**src/rtl/cpu_sequencer.sv**
```systemverilog
// cpu_sequencer: multi-cycle FETCH/DECODE/EXEC/MEM/WB control sequencer for the 8-bit core.
// Data-memory accesses wait on mem_ready with a bounded timeout that halts the core on expiry.
module cpu_sequencer #(
    parameter int unsigned MEM_TIMEOUT = 15
) (
    input  logic       clk,
    input  logic       rst,
    input  logic [3:0] Opcode,
    input  logic       zero_flag,
    input  logic       mem_ready,
    output logic       IRWrite,
    output logic       PCWrite,
    output logic       jump_en,
    output logic       RegWrite,
    output logic       MemRead,
    output logic       MemWrite,
    output logic [3:0] ALUOp,
    output logic       ALUsrc,
    output logic       halted,
    output logic       illegal_op,
    output logic       bus_error,
    output logic [2:0] state
);

    typedef enum logic [2:0] {
        ST_RESET  = 3'd0,
        ST_FETCH  = 3'd1,
        ST_DECODE = 3'd2,
        ST_EXEC   = 3'd3,
        ST_MEM    = 3'd4,
        ST_WB     = 3'd5,
        ST_HALT   = 3'd6
    } state_t;

    localparam logic [3:0] OP_ADD   = 4'b0001;
    localparam logic [3:0] OP_SUB   = 4'b0010;
    localparam logic [3:0] OP_AND   = 4'b0011;
    localparam logic [3:0] OP_OR    = 4'b0100;
    localparam logic [3:0] OP_ADDI  = 4'b0101;
    localparam logic [3:0] OP_LOAD  = 4'b0110;
    localparam logic [3:0] OP_STORE = 4'b0111;
    localparam logic [3:0] OP_JMP   = 4'b1000;
    localparam logic [3:0] OP_BEQZ  = 4'b1001;
    localparam logic [3:0] OP_HALT  = 4'b1111;

    // Wait counter value seen in the MEM cycle that exhausts the timeout budget.
    localparam logic [7:0] WAIT_LIMIT = 8'(MEM_TIMEOUT - 1);

    state_t     state_q;
    state_t     state_d;
    logic       run_q;
    logic [3:0] op_q;
    logic [7:0] wait_q;
    logic       illegal_q;
    logic       bus_err_q;

    logic       op_alu_reg;
    logic       op_illegal;
    logic       op_load;
    logic       timeout_hit;
    logic [3:0] exec_alu_op;
    logic       exec_alu_src;

    assign op_alu_reg   = (op_q >= OP_ADD) && (op_q <= OP_OR);
    assign op_illegal   = (op_q >= 4'b1010) && (op_q <= 4'b1110);
    assign op_load      = (op_q == OP_LOAD);
    assign timeout_hit  = (wait_q == WAIT_LIMIT);
    assign exec_alu_op  = op_alu_reg ? op_q : OP_ADD;
    assign exec_alu_src = !op_alu_reg;

    assign illegal_op = illegal_q;
    assign bus_error  = bus_err_q;
    assign state      = state_q;

    // run_q is the first release stage; the state register itself is the second.
    always_ff @(posedge clk or negedge rst) begin
        if (!rst) begin
            run_q   <= 1'b0;
            state_q <= ST_RESET;
        end else begin
            run_q   <= 1'b1;
            state_q <= state_d;
        end
    end

    always_ff @(posedge clk or negedge rst) begin
        if (!rst) begin
            op_q      <= '0;
            wait_q    <= '0;
            illegal_q <= 1'b0;
            bus_err_q <= 1'b0;
        end else begin
            if (state_q == ST_DECODE) begin
                op_q <= Opcode;
            end
            wait_q <= (state_q == ST_MEM && !mem_ready) ? wait_q + 8'd1 : '0;
            if (state_q == ST_EXEC && op_illegal) begin
                illegal_q <= 1'b1;
            end
            if (state_q == ST_MEM && !mem_ready && timeout_hit) begin
                bus_err_q <= 1'b1;
            end
        end
    end

    always_comb begin
        state_d  = state_q;
        IRWrite  = 1'b0;
        PCWrite  = 1'b0;
        jump_en  = 1'b0;
        RegWrite = 1'b0;
        MemRead  = 1'b0;
        MemWrite = 1'b0;
        ALUOp    = '0;
        ALUsrc   = 1'b0;
        halted   = 1'b0;
        case (state_q)
            ST_RESET: begin
                if (run_q) begin
                    state_d = ST_FETCH;
                end
            end
            ST_FETCH: begin
                IRWrite = 1'b1;
                state_d = ST_DECODE;
            end
            ST_DECODE: begin
                state_d = ST_EXEC;
            end
            ST_EXEC: begin
                case (op_q)
                    OP_ADD, OP_SUB, OP_AND, OP_OR, OP_ADDI: begin
                        ALUOp   = exec_alu_op;
                        ALUsrc  = exec_alu_src;
                        state_d = ST_WB;
                    end
                    OP_LOAD, OP_STORE: begin
                        ALUOp   = exec_alu_op;
                        ALUsrc  = exec_alu_src;
                        state_d = ST_MEM;
                    end
                    OP_JMP: begin
                        PCWrite = 1'b1;
                        jump_en = 1'b1;
                        state_d = ST_FETCH;
                    end
                    OP_BEQZ: begin
                        PCWrite = 1'b1;
                        jump_en = zero_flag;
                        state_d = ST_FETCH;
                    end
                    OP_HALT: begin
                        state_d = ST_HALT;
                    end
                    default: begin
                        // NOP and the undefined opcodes both just advance the PC.
                        PCWrite = 1'b1;
                        state_d = ST_FETCH;
                    end
                endcase
            end
            ST_MEM: begin
                MemRead  = op_load;
                MemWrite = !op_load;
                if (mem_ready) begin
                    if (op_load) begin
                        state_d = ST_WB;
                    end else begin
                        PCWrite = 1'b1;
                        state_d = ST_FETCH;
                    end
                end else if (timeout_hit) begin
                    state_d = ST_HALT;
                end
            end
            ST_WB: begin
                RegWrite = 1'b1;
                PCWrite  = 1'b1;
                ALUOp    = exec_alu_op;
                ALUsrc   = exec_alu_src;
                state_d  = ST_FETCH;
            end
            ST_HALT: begin
                halted = 1'b1;
            end
            default: begin
                state_d = ST_RESET;
            end
        endcase
    end

    assert property (@(posedge clk) disable iff (!rst)
        $onehot0({IRWrite, RegWrite, MemRead, MemWrite}));
    assert property (@(posedge clk) disable iff (!rst) jump_en |-> PCWrite);

endmodule

```
**config.mk**
```make
export PLATFORM = ihp-sg13g2
export DESIGN_NAME = cpu_sequencer
export DESIGN_NICKNAME = d
export VERILOG_FILES = /design/src/rtl/cpu_sequencer.sv
export SDC_FILE = /design/constraint.sdc
export NUM_CORES = 1
export LEC_CHECK = 0
export ABC_AREA = 1
export BUFFER_PORTS_ARGS = -buffer_cell sg13g2_buf_2
export CAP_MARGIN = 10
export CORE_MARGIN = 20
export CORE_UTILIZATION = 28
export DETAILED_ROUTE_END_ITERATION = 10
export PLACE_DENSITY = 0.55
export SKIP_LAST_GASP = 1
export SLEW_MARGIN = 0
export SYNTH_ARGS = -nofsm -noshare
export SYNTH_HDL_FRONTEND = slang
export SYNTH_SLANG_ARGS = --single-unit
```
**constraint.sdc**
```tcl
create_clock -name clk -period 1.1 [get_ports clk]
set_input_delay 0.055 -clock clk [delete_from_list [all_inputs] [get_ports clk]]
set_output_delay 0.055 -clock clk [all_outputs]
set_load 0.1 [all_outputs]
```
==> impl_results.md, run 1 <==
* Die area at 0.0144 mm²
* Final antenna-violating net count at 0
* DR iter-0 viols at 93
* Critical Path AT at 1.02 ns
* Seq/Total Area, Yosys at 49.1%
* Clk sinks at 18
* Root buf cell: buf_4
* DR WL/cell at 22.0 µm
* CTS Buffer Depth at 2
* Placer Congestion at 0.471
* H-tree depth at 2
* Hold_ws at 0.0269 ns
* CP Max Fanout at 6
* First-pass DRT Iterations at 4
* CORE AREA at 0.00602 mm²
* Worst slew pin tran at 0.219 ns
* CP required at 1.04 ns
* Synthesized area per cell at 14.0 µm²
* WS Path Type: register to primary output
* Layout cell share with drive strength beyond 1 at 41.7%
* Chip width at 120 µm
* Initial antenna violation count at 0
* R2R Setup Slk at 0.11 ns
* Largest net degree at the start of global routing at 9
* Avg Vias per Cell at 5.46
* Hpwl dp at 2830 µm
* CTS buffer count at 5
* Fin crit period at 1.08 ns
* Total Wirelength at 3850 µm
* Setup crit end: ALUOp[0]
* Critical path endpoint category: primary output
* # DRC at 0
* Clock slew at reported path FFs at 0.04 ns
* Max-cap viol count at 0
* Cell taking the most area after synthesis: dfrbpq_1
* I/O Buffers at 23
* Relative max-transition margin at 91.3%
* Die Height at 120 µm
* Gate Count Post-Synth at 128
* Setup TNS at 0 ns
* Final hold vios at 0
* R2R depth at 8
* End of the worst register-to-register path: state[1]
* Starting Density at 29.8%
* Top cells by count, synth: nand2_1, nor2_1, dfrbpq_1
* Post-synthesis cell type count at 23
* Syn Nets at 136
* # Taps at 0
* Flops & latches, synth at 18
* Final period util at 97.8%
* Synthesis warning total at 1
* Status: finished clean
* Slew Limit Fails at 0
* Top cell type's share of synthesized area at 49.1%
* R2r startpoint: state[2]
* I/O pins at 25
* Power Density at 1320 mW/mm²
* Vias at 955
* Final setup violation count at 0
* Main synth FF type: dfrbpq_1
* Critical path origin: state[1]
* Total GRT Usage at 3.72%
* Cell area after synthesis at 0.00180 mm²
* Worst skew pair latency at 0.19 ns
* Hold Crit Class: input pin to register
* FMAX at 930 MHz
* Synth top area cells: dfrbpq_1, nand2_1, nor2_1, nor2_2, nor3_1
* Remaining global-route overflow at 0
* RSZ-0062 raised after global routing: yes
* Number of global-route vias before repair at 937
* Synthesis-to-layout area growth at 33.8%
* Pleak at 0.234 µW
* VDD IR max at 5.67 mV
* First-pass GRT wire length at 5720 µm
* Max-fanout violation count at 0
* Num rows at 20
* TritonCTS clock tree: built
* Final net count at 182
* Antenna fix cells at 0
* Setup crit start kind: register
* Final clock skew at 0.00408 ns
## worst min path at each step
stage | start | end | slack, ns | cells after the start
2_1_floorplan | rst | bus_error | 0.15 | 0
3_3_place_gp | Opcode[2] | op_q[2] | 0.22 | 3
3_5_place_dp | Opcode[2] | op_q[2] | 0.22 | 3
4_1_cts | Opcode[2] | op_q[2] | 0.02 | 3
5_1_grt | Opcode[3] | op_q[3] | 0.02 | 3
6_report | Opcode[2] | op_q[2] | 0.03 | 3
## cells by family after synthesis
logic type             Yosys count  share of synthesized area [%]
AO/OA/AOI/OAI                   14                           7.37
buffers and inverters           15                           5.15
AND/OR/NAND/NOR                 79                           37.6
other                            2                          0.808
flip-flops                      18                           49.1
## layout make-up
class,instances,area [µm²]
fill,415,3620
multi-input combinational,93,902
sequential,18,893
clock inverter,2,10.9
tie,2,14.5
timing repair buffer,40,406
inverter,14,98.0
clock buffer,6,79.8
## stage by stage
stage | util [%] | total power, µW | worst slack, ns | area (µm²) | instances
2_1_floorplan | - | 2270 | -0.801 | 1860 | 128
3_5_place_dp | 34.6 | 2570 | 0.0656 | 2090 | 154
3_3_place_gp | 34.6 | 2550 | 0.119 | 2090 | 154
6_report | 39.9 | 3190 | 0.0242 | 2400 | 175
5_1_grt | 39.9 | 3350 | -0.0306 | 2400 | 175
4_1_cts | 38.5 | 3080 | 0.00167 | 2320 | 169
## what timing repair did
action                                  CTS  global route
resized for setup                        14            11
setup buffers                             7             8
endpoints found under the setup margin    5             9
pin swaps                                 1             7
hold endpoints to repair                  0             0
hold buffers                              0             0
## worst max-delay path, cell delays in order (launching register included)
cell and delay (ns):
dfrbpq_2 0.23, inv_2 0.07, nor2_2 0.11, nor2b_2 0.16, nor2_2 0.07, a21oi_2 0.08, buf_8 0.12
## sequential cells by signal (all words and copies together), names as in the netlist
register	cells
bus_error	1
op_q	4
state	3
illegal_op	1
run_q	1
wait_q	8
## cells in the final DEF (no fill, tap or decap), drive strengths merged
| cell type | instances |
|---|---|
| o21ai | 8 |
| nand2b | 3 |
| nor3 | 10 |
| buf | 46 |
| tielo | 1 |
| a22oi | 1 |
| a21o | 1 |
| nand3 | 4 |
| a21oi | 4 |
| dfrbpq | 18 |
| nor2 | 29 |
| tiehi | 1 |
| nor4 | 1 |
| inv | 16 |
| nor2b | 6 |
| nand2 | 25 |
| and2 | 1 |
## where the power goes
group / internal [µW] / switching [µW]
Combinational: 486 / 1150
Clock: 182 / 155
Sequential: 1100 / 104
## layer usage
layer / routed length, µm / GRT usage [%] / share of wire (%) / vias to the layer above
Metal5: 0 / 0 / 0 / -
Metal3: 1680 / 5.97 / 44 / 17
Metal2: 2120 / 9.31 / 55 / 428
Metal4: 52 / 0 / 1.4 / 0
Metal1: - / - / - / 510
No activity file was read; power rests on OpenSTA's default activity.
==> run 2, diff against run 1 <==
--- a/config.mk
+++ b/config.mk
@@ -9,9 +9,9 @@
 export BUFFER_PORTS_ARGS = -buffer_cell sg13g2_buf_2
 export CAP_MARGIN = 10
 export CORE_MARGIN = 20
-export CORE_UTILIZATION = 28
+export CORE_UTILIZATION = 40
 export DETAILED_ROUTE_END_ITERATION = 10
-export PLACE_DENSITY = 0.55
+export PLACE_DENSITY_LB_ADDON = 0.3
 export SKIP_LAST_GASP = 1
 export SLEW_MARGIN = 0
 export SYNTH_ARGS = -nofsm -noshare
==> impl_results.md, run 2 (same netlist as run 1, synthesis figures left out) <==
* DR iter-0 viols at 44 (-53%)
* Final clock skew at 0.0134 ns (+0.00930 ns)
* Root buf cell: buf_2
* Final hold vios at 0 (unchanged)
* Largest reg by FF count: wait_q
* RSZ-0062 raised after global routing: yes
* Reg power frac at 39.5% (+1.6 points)
* Cell Area, Placed at 0.00209 mm² (unchanged)
* Clock power share at 8.5% (-2.1 points)
* Final net count at 179 (-1.6%)
* Sw frac at 45.2% (+0.83 points)
* CTS buffer count at 5 (unchanged)
* # DRC at 0 (unchanged)
* I/O Buffers at 23 (unchanged)
* # Taps at 0 (unchanged)
* Final core utilization at 55.0% (+15 points)
* Critical-path cell list: inv_4 -> nand2_2 -> nor2_2 -> nor2b_2 -> nor2_2 -> a21oi_2 -> buf_8
* Initial antenna violation count at 0 (unchanged)
* Max-cap viol count at 0 (unchanged)
* H-tree depth at 2 (unchanged)
* Vias at 922 (-3.5%)
* Fill cell count at 249 (-40%)
* Slew Limit Fails at 0 (unchanged)
* Final antenna-violating net count at 0 (unchanged)
* Max-fanout violation count at 0 (unchanged)
* Chip width at 107 µm (-11%)
* Logic pwr share at 52.0% (+0.5 points)
* Hold buffer count at CTS at 0 (unchanged)
* First-pass GRT wire length at 5340 µm (-6.8%)
* FMAX at 924 MHz (-0.59%)
* Status: finished clean
* CTS Buffer Depth at 2 (unchanged)
* Fin crit period at 1.08 ns (+0.00643 ns)
* DR WL/cell at 20.8 µm (-5.5%)
* Die Height at 107 µm (-11%)
* Final setup violation count at 0 (unchanged)
* CORE AREA at 0.00429 mm² (-29%)
* Clk sinks at 18 (unchanged)
* Critical Path AT at 1.03 ns (about the same)
* Worst slew pin tran at 0.232 ns (+0.0128 ns)
* Most frequent cells in the layout: buf_2, nand2_1, nor2_1
* Total Wirelength at 3570 µm (-7.1%)
* CP Max Fanout at 4 (-2)
* Hold Crit Depth at 3 (unchanged)
* Synthesis-to-layout area growth at 31.2%
* Antenna fix cells at 0 (unchanged)
* VDD IR max at 6.17 mV (+8.8%)
* Avg Vias per Cell at 5.36 (-1.8%)
* Largest register FFs at 8 (unchanged)
* Hpwl dp at 2710 µm (-4.5%)
* Worst path max stage delay at 0.21 ns (-0.02 ns)
* Internal Pwr Total at 1660 µW (-6.2%)
* Num rows at 17 (-15%)
* Slowest CP cell: dfrbpq_2
* Largest net degree at the start of global routing at 9 (unchanged)
* Starting Density at 41.9% (+12 points)
* Power Density at 1290 mW/mm² (-2.9%)
* Number of global-route vias before repair at 889 (-5.1%)
* Most used cell, CP: nor2_2
* First-pass DRT Iterations at 4 (unchanged)
* Remaining global-route overflow at 0 (unchanged)
* Setup crit start kind: register
* TritonCTS clock tree: built
* WS Path Type: register to primary output
* Die area at 0.0115 mm² (-21%)
* Hold Crit Class: input pin to register
* Critical path endpoint category: primary output
* Multi-input gate area at 885 µm² (-1.8%)
* CP required at 1.04 ns (about the same)
* I/O pins at 25 (unchanged)
* Worst skew pair latency at 0.19 ns (about the same)
* R2R depth at 8 (unchanged)
* Seq. cell area at 893 µm² (unchanged)
* Final period util at 98.4% (+0.58 points)
* Relative max-transition margin at 90.8% (-0.51 points)
* Clock slew at reported path FFs at 0.06 ns (+0.02 ns)
* Hold_ws at 0.0237 ns (-0.00315 ns)
* Commonest non-fill, non-tap cell in the layout: buf_2
* Layout cell share with drive strength beyond 1 at 41.3% (-0.44 points)
* Post-route design area at 0.00236 mm² (-2.0%)
* Setup TNS at 0 ns (unchanged)
* Total power at 3030 µW (-4.8%)
* Switching pwr at 1370 µW (-3.0%)
* Total GRT Usage at 4.41% (+0.70 points)
* Placer Congestion at 0.464 (-1.5%)
* Pleak at 0.134 µW (-43%)
-- run 2: cell count changes in the layout (fill, tap and decap cells not counted) --
cell / delta
a21oi_1: +3
a21oi_2: -3
buf_1: -2
buf_4: -2
inv_1: -2
inv_2: +2
buf_2: +1
-- run 2: worst max-delay path: cells and delay by family (launching register included) --
kind                   cells  cell delay, ns
AO/OA/AOI/OAI              1            0.08
buffers and inverters      2            0.15
flip-flops                 1            0.21
AND/OR/NAND/NOR            4            0.40
-- run 2: metrics by stage --
step	instances	setup slack (ns)
final	172	0.0178
after global routing	172	-0.102
after CTS	164	-0.00740
after detailed placement	154	0.0892
after global placement	154	0.123
after floorplan	128	-0.801
-- run 2: final timing paths --
check | start | to | slack, ns
max | state[2] | ALUOp[0] | 0.02
min reg2reg | bus_error | bus_error | 0.30
min | Opcode[3] | op_q[3] | 0.02
max in group asynchronous | rst | op_q[0] | 0.76
min in group asynchronous | rst | wait_q[5] | 0.04
max reg2reg | state[2] | state[1] | 0.07
-- run 2: layout make-up --
| type | count | area share (%) |
|---|---|---|
| clock buffer | 6 | 2.23 |
| clock inverter | 2 | 0.462 |
| inverter | 14 | 4.31 |
| multi-input combinational | 93 | 37.6 |
| sequential | 18 | 37.9 |
| tie | 2 | 0.616 |
| timing repair buffer | 37 | 16.9 |
-- run 2: power by group through the flow --
stage | Combinational, µW | Clock, µW | Sequential (µW)
finish | 1580 | 259 | 1200
global route | 1690 | 283 | 1210
CTS | 1470 | 265 | 1180
detailed placement | 1340 | 0 | 1210
global placement | 1330 | 0 | 1210
floorplan | 860 | 0 | 1410
-- run 2: what timing repair did --
item                                    CTS  global route
endpoints found under the hold margin     0             0
endpoints found under the setup margin    6            10
gates resized for setup                  11            16
pin swaps                                 1             7
setup buffers                             2             8
-- run 2: per-layer routing --
layer	up-vias	share of wire, %	routed length [µm]	track usage (%)
Metal1	505	-	-	-
Metal2	405	59	2110	12.3
Metal3	12	40	1430	6.21
Metal4	0	0.92	33	0
Metal5	-	0	0	0
